<file path="src/rtl/fetch_pkg.sv">
// Shared types and constants for the instruction fetch stage.
// Covers the fetch FSM states, the PC mux selects and the 2-word opcode decode.
package fetch_pkg;

  typedef enum logic {
    S_OP  = 1'b0,
    S_IMM = 1'b1
  } fetch_state_t;

  typedef enum logic [1:0] {
    PC_HOLD = 2'd0,
    PC_INC  = 2'd1,
    PC_TGT  = 2'd2,
    PC_OPPC = 2'd3
  } pc_sel_t;

  localparam int          LONG_OP_BIT = 15;
  localparam logic [15:0] NOP_WORD    = 16'h0000;

  function automatic logic is_long_op(input logic [15:0] word);
    return word[LONG_OP_BIT];
  endfunction

endpackage

</file>
<file path="src/rtl/fetch_pc_reg.sv">
// Program counter register with its next-PC mux (target / op_pc / hold / pc+1).
// pc_inc wraps modulo 2^PC_W with no carry out.
module fetch_pc_reg
  import fetch_pkg::*;
#(
  parameter int              PC_W     = 32,
  parameter logic [PC_W-1:0] RESET_PC = '0
) (
  input  logic            clk,
  input  logic            rst,
  input  pc_sel_t         sel,
  input  logic [PC_W-1:0] target,
  input  logic [PC_W-1:0] op_pc,
  output logic [PC_W-1:0] pc,
  output logic [PC_W-1:0] pc_inc
);

  assign pc_inc = pc + PC_W'(1);

  always_ff @(posedge clk or negedge rst) begin
    if (!rst) begin
      pc <= RESET_PC;
    end else begin
      case (sel)
        PC_INC:  pc <= pc_inc;
        PC_TGT:  pc <= target;
        PC_OPPC: pc <= op_pc;
        default: pc <= pc;
      endcase
    end
  end

endmodule

</file>
<file path="src/rtl/fetch_unit.sv">
// IF stage: drives the instruction memory address from the PC and assembles
// 1- or 2-word instructions into the IF/ID register, honouring branch/flush/stall.
module fetch_unit
  import fetch_pkg::*;
#(
  parameter int              PC_W     = 32,
  parameter int              INSTR_W  = 16,
  parameter logic [PC_W-1:0] RESET_PC = '0
) (
  input  logic                 clk,
  input  logic                 rst,
  output logic [PC_W-1:0]      imem_addr,
  input  logic [INSTR_W-1:0]   imem_data,
  input  logic                 stall,
  input  logic                 flush,
  input  logic                 branch_taken,
  input  logic [PC_W-1:0]      branch_target,
  output logic                 if_valid,
  output logic [2*INSTR_W-1:0] if_instr,
  output logic [PC_W-1:0]      if_pc,
  output logic [PC_W-1:0]      if_pc_next
);

  fetch_state_t         state;
  logic [INSTR_W-1:0]   op_hold;
  logic [PC_W-1:0]      op_pc;
  logic [PC_W-1:0]      pc;
  logic [PC_W-1:0]      pc_inc;
  pc_sel_t              pc_sel;

  assign imem_addr = pc;

  // A flush mid 2-word fetch rewinds to the opcode so the whole op is refetched.
  always_comb begin
    pc_sel = PC_INC;
    if (branch_taken)
      pc_sel = PC_TGT;
    else if (flush)
      pc_sel = (state == S_IMM) ? PC_OPPC : PC_HOLD;
    else if (stall)
      pc_sel = PC_HOLD;
  end

  fetch_pc_reg #(
    .PC_W     (PC_W),
    .RESET_PC (RESET_PC)
  ) u_pc (
    .clk    (clk),
    .rst    (rst),
    .sel    (pc_sel),
    .target (branch_target),
    .op_pc  (op_pc),
    .pc     (pc),
    .pc_inc (pc_inc)
  );

  always_ff @(posedge clk or negedge rst) begin
    if (!rst) begin
      state      <= S_OP;
      op_hold    <= '0;
      op_pc      <= '0;
      if_valid   <= 1'b0;
      if_instr   <= '0;
      if_pc      <= '0;
      if_pc_next <= '0;
    end else if (branch_taken || flush) begin
      state    <= S_OP;
      if_valid <= 1'b0;
    end else if (!stall) begin
      case (state)
        S_OP: begin
          if (is_long_op(16'(imem_data))) begin
            op_hold  <= imem_data;
            op_pc    <= pc;
            if_valid <= 1'b0;
            state    <= S_IMM;
          end else begin
            if_instr   <= {imem_data, INSTR_W'(NOP_WORD)};
            if_valid   <= 1'b1;
            if_pc      <= pc;
            if_pc_next <= pc_inc;
          end
        end
        S_IMM: begin
          // Immediate word is taken verbatim; its top bit is not an opcode flag.
          if_instr   <= {op_hold, imem_data};
          if_valid   <= 1'b1;
          if_pc      <= op_pc;
          if_pc_next <= pc_inc;
          state      <= S_OP;
        end
        default: state <= S_OP;
      endcase
    end
  end

endmodule
</file>
<file path="config.mk">
export PLATFORM = ihp-sg13g2
export DESIGN_NAME = fetch_unit
export DESIGN_NICKNAME = d
export VERILOG_FILES = /design/src/rtl/fetch_pkg.sv /design/src/rtl/fetch_pc_reg.sv /design/src/rtl/fetch_unit.sv
export SDC_FILE = /design/constraint.sdc
export NUM_CORES = 1
export LEC_CHECK = 0
export ABC_AREA = 1
export BUFFER_PORTS_ARGS = -buffer_cell sg13g2_buf_4
export CORE_ASPECT_RATIO = 2
export CORE_MARGIN = 20
export CORE_UTILIZATION = 55
export CTS_BUF_LIST = sg13g2_buf_16
export CTS_CLUSTER_SIZE = 7
export DETAILED_ROUTE_END_ITERATION = 8
export PLACE_DENSITY_LB_ADDON = 0.12
export SLEW_MARGIN = 0
export SYNTH_ARGS = -nofsm -noshare
export SYNTH_HDL_FRONTEND = slang
export SYNTH_SLANG_ARGS = --single-unit
</file>
<file path="constraint.sdc">
create_clock -name clk -period 3.3 [get_ports clk]
set_input_delay 0.495 -clock clk [delete_from_list [all_inputs] [get_ports clk]]
set_output_delay 0.495 -clock clk [all_outputs]
set_load 0.03 [all_outputs]
</file>
==> flow_metrics.env, run 1 <==
export IMPL_fill_cells=1023
export IMPL_overflow=0
export IMPL_multiInputGateArea_um2=5240
export IMPL_synth_top_cells_by_area="dfrbpq_1 (59%), mux2_1 (9.5%), o21ai_1 (6.4%)"
export IMPL_synth_avg_cell_area_um2=19.1
export IMPL_fp_dieW_um=155
export IMPL_grt_max_degree=17
export IMPL_cts_setup_buffers=0
export IMPL_synth_warnings=1
export IMPL_cts_root_buf="buf_16"
export IMPL_ir_drop_uv=6940
export IMPL_finalSetupViolCount=0
export IMPL_synth_seq_cells=178
export IMPL_drv_fanout=1
export IMPL_maxCapViolCount=0
export IMPL_via_per_inst=6.52
export IMPL_required_ps=3440
export IMPL_layout_area_overhead_vs_synth_pct=36.0
export IMPL_detail_route_wl_per_cell_um=31.4
export IMPL_synth_top_area_share=0.595
export IMPL_insertion_delay_ps=290
export IMPL_grt_pass1_vias=7068
export IMPL_hold_viol_final=0
export IMPL_num_rows=60
export IMPL_holdWs_ps=280
export IMPL_grt_total_usage=0.107
export IMPL_crit_end="u_pc.pc[30]"
export IMPL_core_um2=26100
export IMPL_clock_path_buffers=3
export IMPL_syn_inst=768
export IMPL_finalWirelength_um=33300
export IMPL_place_hpwl_um=25600
export IMPL_io_pins=182
export IMPL_cp_arrival_ps=3110
export IMPL_yosys_top_cells_count="dfrbpq_1 (178), nand2_1 (128), o21ai_1 (103), mux2_1 (77), inv_1 (55)"
export IMPL_critPathMaxFanout=5
export IMPL_rsz0062_at_grt="no"
export IMPL_worstReg2RegEnd="u_pc.pc[30]"
export IMPL_antennaDiodeCount=0
export IMPL_fin_crit_sh=0.900
export IMPL_die_h_um=271
export IMPL_worstHoldPathType="flip-flop to flip-flop"
export IMPL_io_buffers=181
export IMPL_worstRegToRegCells=13
export IMPL_holdBufCountCts=0
export IMPL_clock_sinks=178
export IMPL_cp_startpoint="u_pc.pc[0]"
export IMPL_drcViolationCount=0
export IMPL_max_freq_mhz=337
export IMPL_drv_slew=0
export IMPL_dieArea_um2=42100
export IMPL_slew_limit_headroom=0.818
export IMPL_tightest_slew_ps=455
export IMPL_drive_gt1_frac=0.227
export IMPL_cts_tree="done"
export IMPL_grt_pass1_wl_um=50800
export IMPL_skew_ps=8.26
export IMPL_h_tree_depth=5
export IMPL_cellPowerDensity_nw_per_um2=409
export IMPL_p_leak_uw=0.577
export IMPL_path_class="flip-flop to flip-flop"
export IMPL_dr_first_iter_drc_count=359
export IMPL_stdcell_count=1062
export IMPL_reg2reg_slack_ps=330
export IMPL_ys_seq_area_frac=0.595
export IMPL_synth_area_leader_cell="dfrbpq_1"
export IMPL_critPathLaunchType="flip-flop"
export IMPL_nets=1103
export IMPL_clk_pin_slew_ps=20
export IMPL_ctsResizeCount=0
export IMPL_status="finished, violations left"
export IMPL_nWellTaps=0
export IMPL_regArea_um2=8720
export IMPL_r2r_start="u_pc.pc[0]"
export IMPL_final_setup_tns_ps=0
export IMPL_initial_core_util=0.561
export IMPL_synthesis_area_um2=14700
export IMPL_endpoint_kind="flip-flop"
export IMPL_fin_crit_ps=2970
export IMPL_synth_main_ff_cell="dfrbpq_1"
export IMPL_synth_most_common_cell="dfrbpq_1"
export IMPL_dp_cells=999
export IMPL_postRouteAntennaNets=0
export IMPL_vias=6921
export IMPL_yosysUniqueCellTypes=26
export IMPL_dr_pass1_iters=4
export IMPL_gp_congestion=0.557
export IMPL_syn_num_nets=821
export IMPL_cts_inserted_buffers=49
export IMPL_antenna_found_initial=0
export IMPL_violations="max-fanout violations"
layout by cell type (no fill, tap or decap), types with 10 or more instances in the layout:
| master | n |
|---|---|
| a21o_1 | 16 |
| nor3_1 | 22 |
| inv_1 | 69 |
| a221oi_1 | 25 |
| o21ai_1 | 103 |
| a22oi_1 | 40 |
| nand2_1 | 128 |
| nor2_1 | 13 |
| mux2_1 | 77 |
| buf_16 | 49 |
| xnor2_1 | 18 |
| dfrbpq_1 | 178 |
| buf_4 | 181 |
| buf_1 | 102 |
| a21oi_1 | 10 |
worst max-delay path, cell delays in order (launching register included):
cell and delay (ps):
dfrbpq_1 240, nand2_2 100, nor3_2 150, nand4_1 270
nor3_2 180, nand4_1 340, nor3_2 230, nand4_1 280
nor3_2 180, nand3_1 320, nor3_2 200, xnor2_1 180
nand2_1 80, a22oi_1 80
layer usage:
metal / vias up / track usage / routed length [µm]
Metal3: 224 / 0.158 / 14400
Metal4: 0 / 0.00326 / 1210
Metal1: 3390 / - / -
Metal2: 3307 / 0.280 / 17700
Metal5: - / 0 / 0
flip-flops by register name, summed over array words and instances, names as in the netlist:
| register | flops |
|---|---|
| op_pc | 32 |
| if_pc_next | 32 |
| if_pc | 32 |
| op_hold | 16 |
| if_instr | 32 |
| u_pc.pc | 32 |
| if_valid | 1 |
| state | 1 |
report_power, final:
part | internal [µW] | switching (µW) | total [µW]
Combinational | 632 | 754 | 1390
Sequential | 3560 | 229 | 3790
Clock | 2160 | 821 | 2980
area by class of cell:
class                           count  area share
Sequential cell                   178       0.437
Clock inverter                     14     0.00382
Multi-Input combinational cell    481       0.263
Clock buffer                       49       0.111
Timing Repair Buffer              283       0.169
Inverter                           57      0.0157
how the worst min path moves through the flow:
stage	start	endpoint	slack [ps]	cells past startpoint
after detailed placement	op_hold[15]	op_hold[15]	280	1
after global placement	op_hold[15]	op_hold[15]	270	1
after CTS	op_hold[15]	op_hold[15]	280	1
after floorplan	op_hold[15]	op_hold[15]	260	1
final	op_hold[15]	op_hold[15]	280	1
after global routing	op_hold[15]	op_hold[15]	300	1
logic make-up (layout without fill, tap and decap cells):
family | Yosys count | after routing | synth area share
compound gates | 194 | 194 | 0.138
simple gates | 190 | 190 | 0.104
flops | 178 | 178 | 0.595
buf+inv | 109 | 403 | 0.0479
mux | 78 | 78 | 0.0967
xor+xnor | 19 | 19 | 0.0188
per-stage QoR:
step / setup slack, ps / area (µm²) / util / total power [µW]
2_1_floorplan: 1060 / 14700 / - / 4470
3_3_place_gp: 596 / 17600 / 0.675 / 5160
3_5_place_dp: 419 / 17600 / 0.675 / 5200
4_1_cts: 362 / 19900 / 0.763 / 8190
5_1_grt: 1.07 / 19900 / 0.763 / 8400
6_report: 331 / 19900 / 0.763 / 8160
No activity file was read; power rests on OpenSTA's default activity.
==> run 2, diff against run 1 <==
Settings changed: PLACE_DENSITY set to 0.81, PLACE_DENSITY_LB_ADDON 0.12 to unset.
==> run 2 against run 1 <==
Net effect:
- the flow still finishes with violations (max-fanout violations)
- via count is 2.7% lower
- combinational power hardly changed
- clock-buffer cell count unchanged
- clock power is essentially flat
- global-route usage about the same
- worst hold slack gained 5.6 ps
- final area barely moved
- sequential share of layout area about the same
- largest power group unchanged
- highest routed layer unchanged
==> flow_metrics.env, run 2 (synthesis gave the netlist of run 1 again) <==
export IMPL_critPathLaunchType="flip-flop"
export IMPL_final_setup_tns_ps=0
export IMPL_detail_route_wl_per_cell_um=31.1
export IMPL_min_from="op_hold[15]"
export IMPL_cellPowerDensity_nw_per_um2=409
export IMPL_gp_congestion=0.544
export IMPL_postRouteAntennaNets=0
export IMPL_violations="max-fanout violations"
export IMPL_hold_viol_final=0
export IMPL_cp_arrival_ps=2980
export IMPL_drcViolationCount=0
export IMPL_fin_crit_sh=0.857
export IMPL_cts_root_buf="buf_16"
export IMPL_required_ps=3450
export IMPL_finalSetupViolCount=0
export IMPL_endpoint_kind="flip-flop"
export IMPL_finalWirelength_um=33000
export IMPL_layout_common_cells="buf_4 (181), dfrbpq_1 (178), nand2_1 (128)"
export IMPL_io_buffers=181
export IMPL_cts_setup_buffers=0
export IMPL_ctsResizeCount=0
export IMPL_maxCapViolCount=0
export IMPL_final_common_cell="buf_4"
export IMPL_nWellTaps=0
export IMPL_insertion_delay_ps=290
export IMPL_cp_startpoint="u_pc.pc[0]"
export IMPL_slew_limit_headroom=0.838
export IMPL_grt_max_degree=17
export IMPL_grt_pass1_vias=6856
export IMPL_dieArea_um2=42100
export IMPL_fin_util=0.764
export IMPL_p_leak_uw=0.578
export IMPL_clock_sinks=178
export IMPL_nets=1103
export IMPL_drv_fanout=1
export IMPL_clock_path_buffers=3
export IMPL_path_class="flip-flop to flip-flop"
export IMPL_via_per_inst=6.34
export IMPL_cts_tree="done"
export IMPL_fp_dieW_um=155
export IMPL_holdBufCountCts=0
export IMPL_cts_inserted_buffers=49
export IMPL_io_pins=182
export IMPL_critPathMaxFanout=5
export IMPL_vias=6734
export IMPL_h_tree_depth=5
export IMPL_layout_area_overhead_vs_synth_pct=36.1
export IMPL_dr_first_iter_drc_count=332
export IMPL_num_rows=60
export IMPL_drive_gt1_frac=0.232
export IMPL_worstHoldPathType="flip-flop to flip-flop"
export IMPL_grt_total_usage=0.107
export IMPL_grt_pass1_wl_um=50100
export IMPL_skew_ps=6.98
export IMPL_pre_cts_ws_ps=506
export IMPL_reg2reg_slack_ps=470
export IMPL_dr_pass1_iters=4
export IMPL_antenna_found_initial=0
export IMPL_max_freq_mhz=354
export IMPL_overflow=0
export IMPL_place_hpwl_um=24700
export IMPL_die_h_um=271
export IMPL_initial_core_util=0.561
export IMPL_antennaDiodeCount=0
export IMPL_fill_cells=1011
export IMPL_ir_drop_uv=5620
export IMPL_r2r_start="u_pc.pc[0]"
export IMPL_core_um2=26100
export IMPL_tightest_slew_ps=406
export IMPL_clk_pin_slew_ps=20
export IMPL_status="finished, violations left"
export IMPL_rsz0062_at_grt="no"
export IMPL_fin_crit_ps=2830
export IMPL_drv_slew=0
export IMPL_layout_setup_ws_ps=473
run 2: cell types whose count changed in the layout (fill, tap and decap cells not counted):
cell,before,now
buf_1,102,97
buf_2,0,5
run 2: worst paths after layout:
path                                  endpoint  cells past startpoint
worst max-delay path               u_pc.pc[31]                     14
worst min-delay path               op_hold[15]                      1
min in group asynchronous       if_pc_next[24]                      1
worst min register to register     op_hold[15]                      1
max in group asynchronous             if_pc[8]                      5
worst max register to register     u_pc.pc[31]                     14
run 2: metal layers:
| layer | up-vias | wire (µm) | GRT usage |
|---|---|---|---|
| Metal3 | 174 | 14200 | 0.157 |
| Metal4 | 0 | 1080 | 0.00401 |
| Metal5 | - | 0 | 0 |
| Metal1 | 3403 | - | - |
| Metal2 | 3157 | 17700 | 0.281 |
run 2: critical path, stage by stage, from the launching register on:
cell and delay (ps):
dfrbpq_1 240, nand2_2 100, nor3_2 160, nand4_1 270, nor3_2 160, nand4_1 280
nor3_2 220, nand4_1 250, nor3_2 210, nand3_1 330, nor3_2 180, nand3_1 100
nand2_1 70, nand2_1 60, a21oi_1 70
run 2: per-stage QoR:
step           instances  power [µW]  cell area (µm²)  hold WS [ps]
2_1_floorplan        768        4470            14700           263
3_3_place_gp         999        5150            17700           273
3_5_place_dp         999        5190            17700           279
4_1_cts             1062        8190            19900           287
5_1_grt             1062        8400            19900           303
6_report            1062        8150            19900           286
run 2: cell type report:
type / instances / area, µm² / share of cell area
sequential: 178 / 8720 / 0.437
inverter: 57 / 314 / 0.0157
multi-input combinational: 481 / 5240 / 0.263
clock buffer: 49 / 2220 / 0.111
clock inverter: 14 / 76.2 / 0.00382
timing repair buffer: 283 / 3380 / 0.169
run 2: report_power, final:
part	internal (µW)	switching, µW
sequential	3560	225
clock	2160	819
combinational	632	749
